`config.mk`:
```
export PLATFORM = ihp-sg13g2
export DESIGN_NAME = lsu_ctrl
export DESIGN_NICKNAME = d
export VERILOG_FILES = /design/src/rtl/lsu_ctrl.sv
export SDC_FILE = /design/constraint.sdc
export NUM_CORES = 1
export LEC_CHECK = 0
export BUFFER_PORTS_ARGS = -buffer_cell sg13g2_buf_4
export CAP_MARGIN = 30
export CORE_MARGIN = 20
export CORE_UTILIZATION = 43
export CTS_CLUSTER_DIAMETER = 30
export DETAILED_ROUTE_END_ITERATION = 8
export PLACE_DENSITY = 0.67
export SLEW_MARGIN = 20
export SYNTH_ARGS = -nofsm -noshare
export SYNTH_HDL_FRONTEND = slang
export SYNTH_SLANG_ARGS = --single-unit
```
`constraint.sdc`:
```
create_clock -name clk -period 1.5 [get_ports clk]
set_input_delay 0 -clock clk [delete_from_list [all_inputs] [get_ports clk]]
set_output_delay 0 -clock clk [all_outputs]
set_load 0.01 [all_outputs]
```
`src/rtl/lsu_ctrl.sv`:
```
// Load/store initiator between execute and datamem.
// Word-crossing accesses are split into two memory cycles.
module lsu_ctrl #(
  parameter bit ALLOW_MISALIGNED = 1'b1
) (
  input  logic        clk,
  input  logic        rst,
  input  logic        req_valid,
  output logic        req_ready,
  input  logic        req_we,
  input  logic [2:0]  req_funct3,
  input  logic [31:0] req_addr,
  input  logic [31:0] req_wdata,
  output logic        resp_valid,
  output logic        resp_err,
  output logic [31:0] resp_rdata,
  output logic        mem_we,
  output logic [3:0]  mem_be,
  output logic [31:0] mem_a,
  output logic [31:0] mem_wd,
  input  logic [31:0] mem_rd
);

  typedef enum logic [1:0] {
    S_IDLE,
    S_ACC0,
    S_ACC1,
    S_RESP
  } state_t;

  state_t      r_state;
  logic        r_we;
  logic [2:0]  r_f3;
  logic [1:0]  r_off;
  logic [31:0] r_wdata;
  logic [31:0] r_lo;
  logic        r_rvalid;
  logic        r_rerr;
  logic [31:0] r_rdata;
  logic        r_mem_we;
  logic [3:0]  r_mem_be;
  logic [31:0] r_mem_a;
  logic [31:0] r_mem_wd;

  logic        w_idle;
  logic        w_we;
  logic [2:0]  w_f3;
  logic [1:0]  w_off;
  logic [31:0] w_wdata;
  logic [2:0]  w_size;
  logic [7:0]  w_base;
  logic [7:0]  w_mask;
  logic [63:0] w_wd64;
  logic        w_legal;
  logic        w_misal;
  logic        w_err;
  logic        w_cross;

  function automatic logic [31:0] f_load(
    input logic [2:0]  f3,
    input logic [1:0]  off,
    input logic [63:0] dw
  );
    logic [31:0] s;
    s = 32'(dw >> {off, 3'b000});
    unique case (f3)
      3'b000:  f_load = {{24{s[7]}}, s[7:0]};
      3'b001:  f_load = {{16{s[15]}}, s[15:0]};
      3'b100:  f_load = {24'b0, s[7:0]};
      3'b101:  f_load = {16'b0, s[15:0]};
      default: f_load = s;
    endcase
  endfunction

  // Decode from live request inputs while idle, from latched copy afterwards.
  always_comb begin
    w_idle  = (r_state == S_IDLE);
    w_we    = w_idle ? req_we : r_we;
    w_f3    = w_idle ? req_funct3 : r_f3;
    w_off   = w_idle ? req_addr[1:0] : r_off;
    w_wdata = w_idle ? req_wdata : r_wdata;
    w_size  = 3'd4;
    w_base  = 8'h0f;
    unique case (w_f3[1:0])
      2'b00: begin
        w_size = 3'd1;
        w_base = 8'h01;
      end
      2'b01: begin
        w_size = 3'd2;
        w_base = 8'h03;
      end
      default: begin
        w_size = 3'd4;
        w_base = 8'h0f;
      end
    endcase
    w_mask  = w_base << w_off;
    w_wd64  = {32'b0, w_wdata} << {w_off, 3'b000};
    w_legal = 1'b0;
    unique case (w_f3)
      3'b000, 3'b001, 3'b010: w_legal = 1'b1;
      3'b100, 3'b101:         w_legal = ~w_we;
      default:                w_legal = 1'b0;
    endcase
    w_misal = ((w_size == 3'd2) && w_off[0]) ||
              ((w_size == 3'd4) && (w_off != 2'b00));
    w_err   = ~w_legal || (!ALLOW_MISALIGNED && w_misal);
    w_cross = (({1'b0, w_off}) + w_size) > 3'd4;
  end

  always_ff @(posedge clk) begin
    if (rst) begin
      r_state  <= S_IDLE;
      r_we     <= 1'b0;
      r_f3     <= 3'b0;
      r_off    <= 2'b0;
      r_wdata  <= 32'b0;
      r_lo     <= 32'b0;
      r_rvalid <= 1'b0;
      r_rerr   <= 1'b0;
      r_rdata  <= 32'b0;
      r_mem_we <= 1'b0;
      r_mem_be <= 4'b0;
      r_mem_a  <= 32'b0;
      r_mem_wd <= 32'b0;
    end else begin
      r_rvalid <= 1'b0;
      r_rerr   <= 1'b0;
      r_rdata  <= 32'b0;
      r_mem_we <= 1'b0;
      r_mem_be <= 4'b0;
      r_mem_a  <= 32'b0;
      r_mem_wd <= 32'b0;
      unique case (r_state)
        S_IDLE: begin
          if (req_valid) begin
            r_we    <= req_we;
            r_f3    <= req_funct3;
            r_off   <= req_addr[1:0];
            r_wdata <= req_wdata;
            if (w_err) begin
              r_state  <= S_RESP;
              r_rvalid <= 1'b1;
              r_rerr   <= 1'b1;
            end else begin
              r_state  <= S_ACC0;
              r_mem_we <= req_we;
              r_mem_be <= w_mask[3:0];
              r_mem_a  <= {req_addr[31:2], 2'b00};
              r_mem_wd <= w_wd64[31:0];
            end
          end
        end
        S_ACC0: begin
          r_lo <= mem_rd;
          if (w_cross) begin
            r_state  <= S_ACC1;
            r_mem_we <= r_we;
            r_mem_be <= w_mask[7:4];
            r_mem_a  <= r_mem_a + 32'd4;
            r_mem_wd <= w_wd64[63:32];
          end else begin
            r_state  <= S_RESP;
            r_rvalid <= 1'b1;
            r_rdata  <= r_we ? 32'b0 :
                        f_load(r_f3, r_off, {32'b0, mem_rd});
          end
        end
        S_ACC1: begin
          r_state  <= S_RESP;
          r_rvalid <= 1'b1;
          r_rdata  <= r_we ? 32'b0 :
                      f_load(r_f3, r_off, {mem_rd, r_lo});
        end
        default: r_state <= S_IDLE;
      endcase
    end
  end

  // Reset must suppress the write of an access cycle it interrupts.
  assign mem_we     = r_mem_we & ~rst;
  assign mem_be     = r_mem_be;
  assign mem_a      = r_mem_a;
  assign mem_wd     = r_mem_wd;
  assign req_ready  = w_idle;
  assign resp_valid = r_rvalid;
  assign resp_err   = r_rerr;
  assign resp_rdata = r_rdata;

endmodule
```
==> results of run 1 <==
[final timing paths]
kind                                   from          to  slack (ps)  cells past startpoint
worst max-delay path             r_state[1]  mem_wd[16]          60                      9
worst min-delay path            req_addr[0]   mem_be[0]          50                      5
worst max register to register   r_state[1]  mem_wd[16]          60                      9
worst min register to register      r_lo[0]     r_lo[0]         310                      2
[power groups by stage]
stage / Clock (mW) / Sequential, mW / Combinational, mW
after floorplan: 0 / 6.72 / 1.27
after global placement: 0 / 6.75 / 1.95
after detailed placement: 0 / 6.75 / 1.98
after CTS: 4.83 / 6.70 / 2.16
after global routing: 5.03 / 6.71 / 2.44
final: 4.77 / 6.70 / 2.24
[layer usage]
metal,up-vias,global-route usage [%]
Metal4,0,0.1107
Metal2,4926,25.22
Metal1,5533,-
Metal5,-,0
Metal3,259,18.03
[cells by family after synthesis]
logic type,Yosys count,share of synthesized area [%]
other cells,2,0.07532
flops,173,43.98
buf+inv,130,6.760
compound gates,349,16.88
mux,101,9.622
simple gates,481,20.50
xor+xnor,29,2.184
[worst max-delay path, stage by stage, from the launching register on]
cell,delay [ps]
dfrbpq_1,180
or2_2,190
inv_8,50
buf_2,120
buf_2,140
buf_2,130
buf_1,150
mux2_1,190
a22oi_1,90
o21ai_1,80
[what timing repair did]
action,CTS,global route
hold buffers,105,0
resized for setup,0,20
setup buffers,0,11
setup endpoints to repair,0,71
hold endpoints to repair,138,0
[flip-flops by register name, indices dropped and copies added, names as in the netlist]
name,count
mem_a,30
mem_be,4
mem_wd,32
r_f3,3
r_lo,32
r_mem_we,1
r_off,2
r_state,2
r_wdata,32
r_we,1
resp_err,1
resp_rdata,32
resp_valid,1
[layout make-up]
class                      count  area (um2)  share of cell area (%)
clock buffer                  49        1504                   5.531
clock inverter                13       70.76                  0.2602
inverter                      17       108.9                  0.4003
multi-input combinational    960        9507                   34.96
sequential                   173        8477                   31.17
tie                          175        1270                   4.671
timing repair buffer         494        6254                   23.00
[metrics by stage]
stage | power (mW) | hold slack (ps) | TNS [ps] | worst slack (ps)
global placement | 8.703 | 162.8 | 0 | 1.643
CTS | 13.69 | 20.29 | 0 | 3.516
floorplan | 7.995 | 95.47 | 0 | 59.99
global route | 14.18 | 57.98 | -40.77 | -29.64
detailed placement | 8.730 | 165.6 | -11.56 | -11.37
finish | 13.71 | 54.81 | 0 | 59.64
[placed cells by master (no fill, tap or decap), types with 32 or more instances in the layout]
| master | count |
|---|---|
| buf_4 | 207 |
| dfrbpq_1 | 172 |
| dlygate4sd3_1 | 105 |
| a21oi_1 | 162 |
| and2_1 | 74 |
| buf_8 | 42 |
| nor2_1 | 43 |
| nand3_1 | 34 |
| tiehi | 173 |
| nand2_1 | 252 |
| a22oi_1 | 32 |
| buf_1 | 136 |
| o21ai_1 | 149 |
| mux2_1 | 98 |
| buf_2 | 37 |
==> impl_metrics.toml, run 1 <==
[run_status]
status = "finished with violations"
violations = "fanout limit"

[timing]
fanout_violations = 1
slew_violations = 0
fin_crit_ps = 1440
setup_violations = 0
maxClockFrequency_mhz = 694.3
finalCritPeriodShare_pct = 96.02
hold_viol = 0
fin_skew_ps = 26.87
worstMarginPinSlew_ps = 398.9
relSlewSlack_pct = 84.09
rsz0062_at_grt = "yes"

[grt]
grt_pass1_wl_um = 77850
grtUsageTotal_pct = 10.66
antenna_found_initial = 0
grt_overflow_total = 0
grt_pass1_vias = 11140
grt_max_degree = 17

[power_and_ir_drop]
pwr-share-seq_pct = 48.9
power_density_nw_per_um2 = 504.2
p_sw_share_pct = 21.03
switchingPower_mw = 2.884
p_int_mw = 10.83
power_frac_comb_pct = 16.3
p_clk_share_pct = 34.8
ir_drop_mv = 14.98
p_leak_nw = 1255

[floorplan]
dieArea_um2 = 63360
die_x_um = 251.7
rows = 55
taps = 0
dieHeight_um = 251.7
ios = 207
coreArea_um2 = 43910
initial_core_util_pct = 43.89

[worst_setup_path]
arrival_ps = 1690
cp-start-kind = "flip-flop"
worstSetupPathType = "flip-flop to flip-flop"
cp_data_required_time_ps = 1750
endpoint_kind = "flip-flop"
critical_path.max_fanout = 8

[drt]
routed.top_layer = "Metal4"
drc = 0
routedWlPerCell_um = 27.33
wl_metal3_um = 24030
metal2_length_um = 25890
antenna_left = 0
drt_first_pass_iters = 5
viasPerCell = 5.698
initialDrtViolationCount = 752
routed-wl-metal4_um = 1482
vias = 10720
routed_wl_um = 51410

[yosys]
ys.flop_type = "dfrbpq_1"
synth_top_cell_area_share_pct = 43.98
synth.cell_area_um2 = 19270
synth.distinct_cells = 37
synth_top_cell_by_area = "dfrbpq_1"
synth.area.top_cells = "dfrbpq_1 (44%), nand2_1 (9.5%), mux2_1 (9.3%)"
syn_area_per_cell_um2 = 15.24
synthCells = 1265
synthTopCellsByCount = "nand2_1 (252), dfrbpq_1 (173), a21oi_1 (162), o21ai_1 (149), mux2_1 (99)"
synth_most_common_cell = "nand2_1"
synth-warning-count = 1
synth_seq_cells = 173
yosysSeqAreaShare_pct = 43.98

[clock_network]
cts_tree = "built"
cts_buffers = 49
htree_levels = 5
path_clk_slew_ps = 30
cts_root_buffer = "buf_8"
cts.sinks = 173
clkLatencyLatePin_ps = 390
clock_path_buffers = 3

[job]
drv_cap = 0

[place]
dp.cells = 1704
gp_congestion = 0.5301
placed_area_um2 = 23760
dp_hpwl_um = 40750
io_buffer_count = 204

[finish]
final_util_pct = 61.93
syn2layout_area_growth_pct = 41.09
drive_above_1_share_pct = 16.85
nFillCells = 2239
nNetsFinal = 1973
n_antenna_cell = 0
design_area_um2 = 27190
fin_cells = 1881

[hold_path]
min_path_type = "primary input to flip-flop"
(Power assumes the default switching activity.)
==> inputs of run 2 (changes only) <==
- CORE_ASPECT_RATIO: unset -> 0.75
- CORE_UTILIZATION: 43 -> 50
- PLACE_DENSITY: 0.67 -> 0.76
==> impl_metrics.toml, run 2 (synthesized netlist as in run 1, its figures left out) <==
[run_status]
status = "finished with violations"
violations = "fanout limit, setup timing"

[power_and_ir_drop]
ir_drop_mv = 12.44
p_leak_nw = 880.6
power_density_nw_per_um2 = 509.0
pwr-share-seq_pct = 48.7
p_clk_share_pct = 34.7
p_int_mw = 10.81
switchingPower_mw = 2.969
p_sw_share_pct = 21.54
power_frac_comb_pct = 16.6

[timing]
finalCritPeriodShare_pct = 100.5
tns_ps = -8.088
fin_crit_ps = 1508
worstMarginPinSlew_ps = 409.2
hold_viol = 0
fanout_violations = 1
fin_ws_ps = -8.088
relSlewSlack_pct = 83.68
slew_violations = 0
setup_violations = 1
maxClockFrequency_mhz = 663.1
fin_skew_ps = 16.29

[place]
dp_slack_ps = -6.281
dp.cells = 1698
io_buffer_count = 204
dp_hpwl_um = 41300
gp_congestion = 0.5979
placed_area_um2 = 23730

[worst_setup_path]
crit_buf_inv = 3
arrival_ps = 1760
slowest_delay_ps = 230
critical_path.max_fanout = 8
startpoint = "r_state[1]"
cp_data_required_time_ps = 1750
cpMaxStageDelayCell = "mux2_1"
r2r-start = "r_state[1]"
endpoint_kind = "flip-flop"
crit_chain = "or2_2 -> inv_8 -> mux2_1 -> a221oi_1 -> buf_2 -> a21oi_1 -> nor4_2 -> buf_1"
cp-start-kind = "flip-flop"
rr_worst_depth = 8
rrSetupSlack_ps = -8
worstSetupPathType = "flip-flop to flip-flop"
crit_family = "buffers and inverters"
reg2reg_to = "resp_rdata[0]"

[finish]
nNetsFinal = 1959
n_antenna_cell = 0
layout_commonest_cell = "nand2_1"
final_util_pct = 72.01
syn2layout_area_growth_pct = 40.50
drive_above_1_share_pct = 16.18
design_area_um2 = 27080
final_cell_mix = "nand2_1 (252), buf_4 (207), tiehi (173)"
fin_cells = 1867

[clock_network]
clock_path_buffers = 3
htree_levels = 5
cts_root_buffer = "buf_8"
cts_tree = "built"
path_clk_slew_ps = 30
clkLatencyLatePin_ps = 380
cts.sinks = 173
cts_buffers = 49

[grt]
grt_pass1_wl_um = 80170
grt_max_degree = 17
antenna_found_initial = 0
grtUsageTotal_pct = 12.38
grt_pass1_vias = 11090
grt_overflow_total = 0

[floorplan]
rows = 44
dieHeight_um = 210.0
initial_core_util_pct = 51.25
taps = 0
die_x_um = 266.7
coreArea_um2 = 37600
dieArea_um2 = 56010
ios = 207

[drt]
wl_metal3_um = 26770
vias = 11090
initialDrtViolationCount = 760
antenna_left = 0
drc = 0
routedWlPerCell_um = 28.71
routed.top_layer = "Metal5"
drt_first_pass_iters = 6
routed-wl-metal4_um = 2005
viasPerCell = 5.939
routed_wl_um = 53600
metal2_length_um = 24630

[hold_path]
min_path_type = "primary input to flip-flop"
hold_path_depth = 4
min-delay-start = "req_addr[16]"
worst_hold_path.endpoint = "mem_a[16]"

[job]
drv_cap = 0
run 2: changes by cell type in the layout (fill, tap and decap cells not counted), sizes merged:
| cell | previous run | this run |
|---|---|---|
| buf | 438 | 425 |
| dlygate4sd3 | 105 | 104 |
run 2: through the flow:
stage | hold WS, ps | power (mW)
floorplan | 95.47 | 7.995
global placement | 161.1 | 8.719
detailed placement | 165.5 | 8.763
CTS | 135.9 | 13.70
global route | 121.0 | 14.21
finish | 171.3 | 13.78
run 2: area by class of cell:
class	count	area, um2
Fill cell	1700	10520
Multi-Input combinational cell	960	9517
Sequential cell	173	8477
Timing Repair Buffer	480	6133
Clock buffer	49	1504
Tie cell	175	1270
Inverter	17	107.1
Clock inverter	13	70.76
run 2: metal layers:
metal	up-vias	global-route usage, %
Metal1	5503	-
Metal2	5116	27.57
Metal3	447	22.38
Metal4	23	0.03083
Metal5	-	0
run 2: timing repair:
item,4_1_cts,5_1_grt
endpoints found under the setup margin,1,48
gates resized for setup,1,12
hold endpoints to repair,135,0
cloned,0,0
hold buffers,104,0
setup buffers,0,3
pin swaps,0,2
run 2: power by group through the flow:
stage               combinational, mW  sequential, mW  clock (mW)
finish                           2.29            6.71        4.78
global route                     2.44            6.72        5.04
global placement                 1.97            6.75           0
CTS                              2.19            6.70        4.80
floorplan                        1.27            6.72           0
detailed placement               2.01            6.76           0
run 2: worst min-delay path, cell delays in order:
cell,delay [ps]
dlygate4sd3_1,360
buf_4,80
nand2_1,30
o21ai_1,40
run 2: worst max-delay path by stage:
stage | end | depth (start not counted)
after floorplan | mem_wd[0] | 12
after global placement | resp_rdata[0] | 8
after detailed placement | resp_rdata[0] | 8
after CTS | resp_rdata[0] | 8
after global routing | resp_rdata[0] | 8
final | resp_rdata[0] | 8
==> inputs of run 3 (changes only) <==
- BUFFER_PORTS_ARGS: -buffer_cell sg13g2_buf_4 -> -buffer_cell sg13g2_buf_2
==> impl_metrics.toml, run 3 (synthesized netlist as in run 1, its figures left out) <==
[grt]
busiest_layer = "Metal2"
grt_max_degree = 17
grt_use_metal3_pct = 22.13
grt_pass1_vias = 11350
grtUsageTotal_pct = 12.29
grt_overflow_total = 0
antenna_found_initial = 0
grt_pass1_wl_um = 80040
grt_util_metal2_pct = 27.05
use_metal4_pct = 0.3931

[clock_network]
cts.sinks = 173
path_clk_slew_ps = 30
htree_levels = 5
cts_buffers = 49
clkLatencyLatePin_ps = 380
cts_tree = "built"
cts_root_buffer = "buf_8"
clock_path_buffers = 3

[worst_setup_path]
arrival_ps = 1680
reg2reg_to = "mem_wd[8]"
rr_worst_depth = 9
critical_path.max_fanout = 7
endpoint_kind = "flip-flop"
rrSetupSlack_ps = 60
startpoint = "r_state[1]"
r2r-start = "r_state[1]"
worstSetupPathType = "flip-flop to flip-flop"
cp-start-kind = "flip-flop"
cp_data_required_time_ps = 1740

[hold_path]
worst_hold_path.endpoint = "r_off[0]"
hold_path_depth = 5
min_path_type = "primary input to flip-flop"
min-delay-start = "req_addr[0]"

[drt]
routedWlPerCell_um = 28.62
initialDrtViolationCount = 666
vias = 11120
antenna_left = 0
routed_wl_um = 53490
drc = 0
metal2_length_um = 24310
viasPerCell = 5.948
drt_first_pass_iters = 5
wl_metal3_um = 26580
routed-wl-metal4_um = 2380

[timing]
slew_violations = 0
fanout_violations = 1
whs_ps = 154.8
setup_violations = 0
relSlewSlack_pct = 86.06
rsz0062_at_grt = "no"
tns_ps = 0
hold_viol = 0
maxClockFrequency_mhz = 694.4
fin_ws_ps = 59.98
worstMarginPinSlew_ps = 349.4
finalCritPeriodShare_pct = 96.00
fin_skew_ps = 10.78
fin_crit_ps = 1440

[run_status]
violations = "fanout limit"
status = "finished with violations"

[finish]
final_cell_mix = "nand2_1 (251), buf_2 (242), dfrbpq_1 (173), tiehi (173), a21oi_1 (161)"
n_antenna_cell = 0
drive_above_1_share_pct = 16.80
nNetsFinal = 1961
nFillCells = 1803
final_util_pct = 68.84
syn2layout_area_growth_pct = 34.32
register_area_um2 = 8475
layout_commonest_cell = "nand2_1"
multi_input_area_um2 = 9511

[place]
dp_slack_ps = 33.67
gp_congestion = 0.5989
io_buffer_count = 204
dp_hpwl_um = 41010

[job]
drv_cap = 0

[floorplan]
ios = 207
taps = 0
coreArea_um2 = 37600
dieArea_um2 = 56010
initial_core_util_pct = 51.25
dieHeight_um = 210.0
die_x_um = 266.7
rows = 44

[power_and_ir_drop]
power_density_nw_per_um2 = 528.1
ir_drop_mv = 19.70
p_leak_nw = 915.2
==> run 3: through the flow <==
stage               cells  power, mW  area (um2)
CTS                  1866      13.55       25780
global route         1869      14.08       25890
floorplan            1438      7.995       20530
finish               1869      13.67       25890
global placement     1703      8.564       22550
detailed placement   1703      8.610       22550
==> run 3: layer usage <==
| metal | share of wire (%) | up-vias |
|---|---|---|
| Metal2 | 45 | 5118 |
| Metal4 | 4.4 | 30 |
| Metal1 | - | 5495 |
| Metal3 | 50 | 474 |
| Metal5 | 0.42 | - |
==> run 3: worst max-delay path by stage <==
stage	end	slack, ps	depth (start not counted)
CTS	mem_wd[6]	20	9
finish	mem_wd[8]	60	9
detailed placement	mem_wd[6]	30	9
global route	resp_rdata[2]	0.3	9
global placement	mem_wd[24]	70	9
floorplan	mem_wd[0]	60	12
==> run 3: repair_timing <==
item | in CTS | in global routing
setup buffers | 0 | 3
setup endpoints to repair | 0 | 84
gates resized for setup | 0 | 29
hold buffers | 101 | 0
hold endpoints to repair | 131 | 0
==> run 3: final cells by class <==
class,count,area share [%]
Sequential cell,173,32.74
Clock inverter,13,0.2734
Multi-Input combinational cell,960,36.74
Tie cell,175,4.906
Timing Repair Buffer,482,19.11
Clock buffer,49,5.811
Inverter,17,0.4135
==> run 3: power breakdown <==
group | internal, mW | switching, mW
Sequential | 6.58 | 0.126
Combinational | 0.920 | 1.22
Clock | 3.19 | 1.63
==> run 3: worst max-delay path, cell delays in order (launching register included) <==
cell and delay, ps:
dfrbpq_1 170, or2_2 180, inv_8 40, buf_1 150, buf_2 150, buf_1 140
nand2_1 90, o21ai_1 120, nand3_1 140, a21oi_1 110
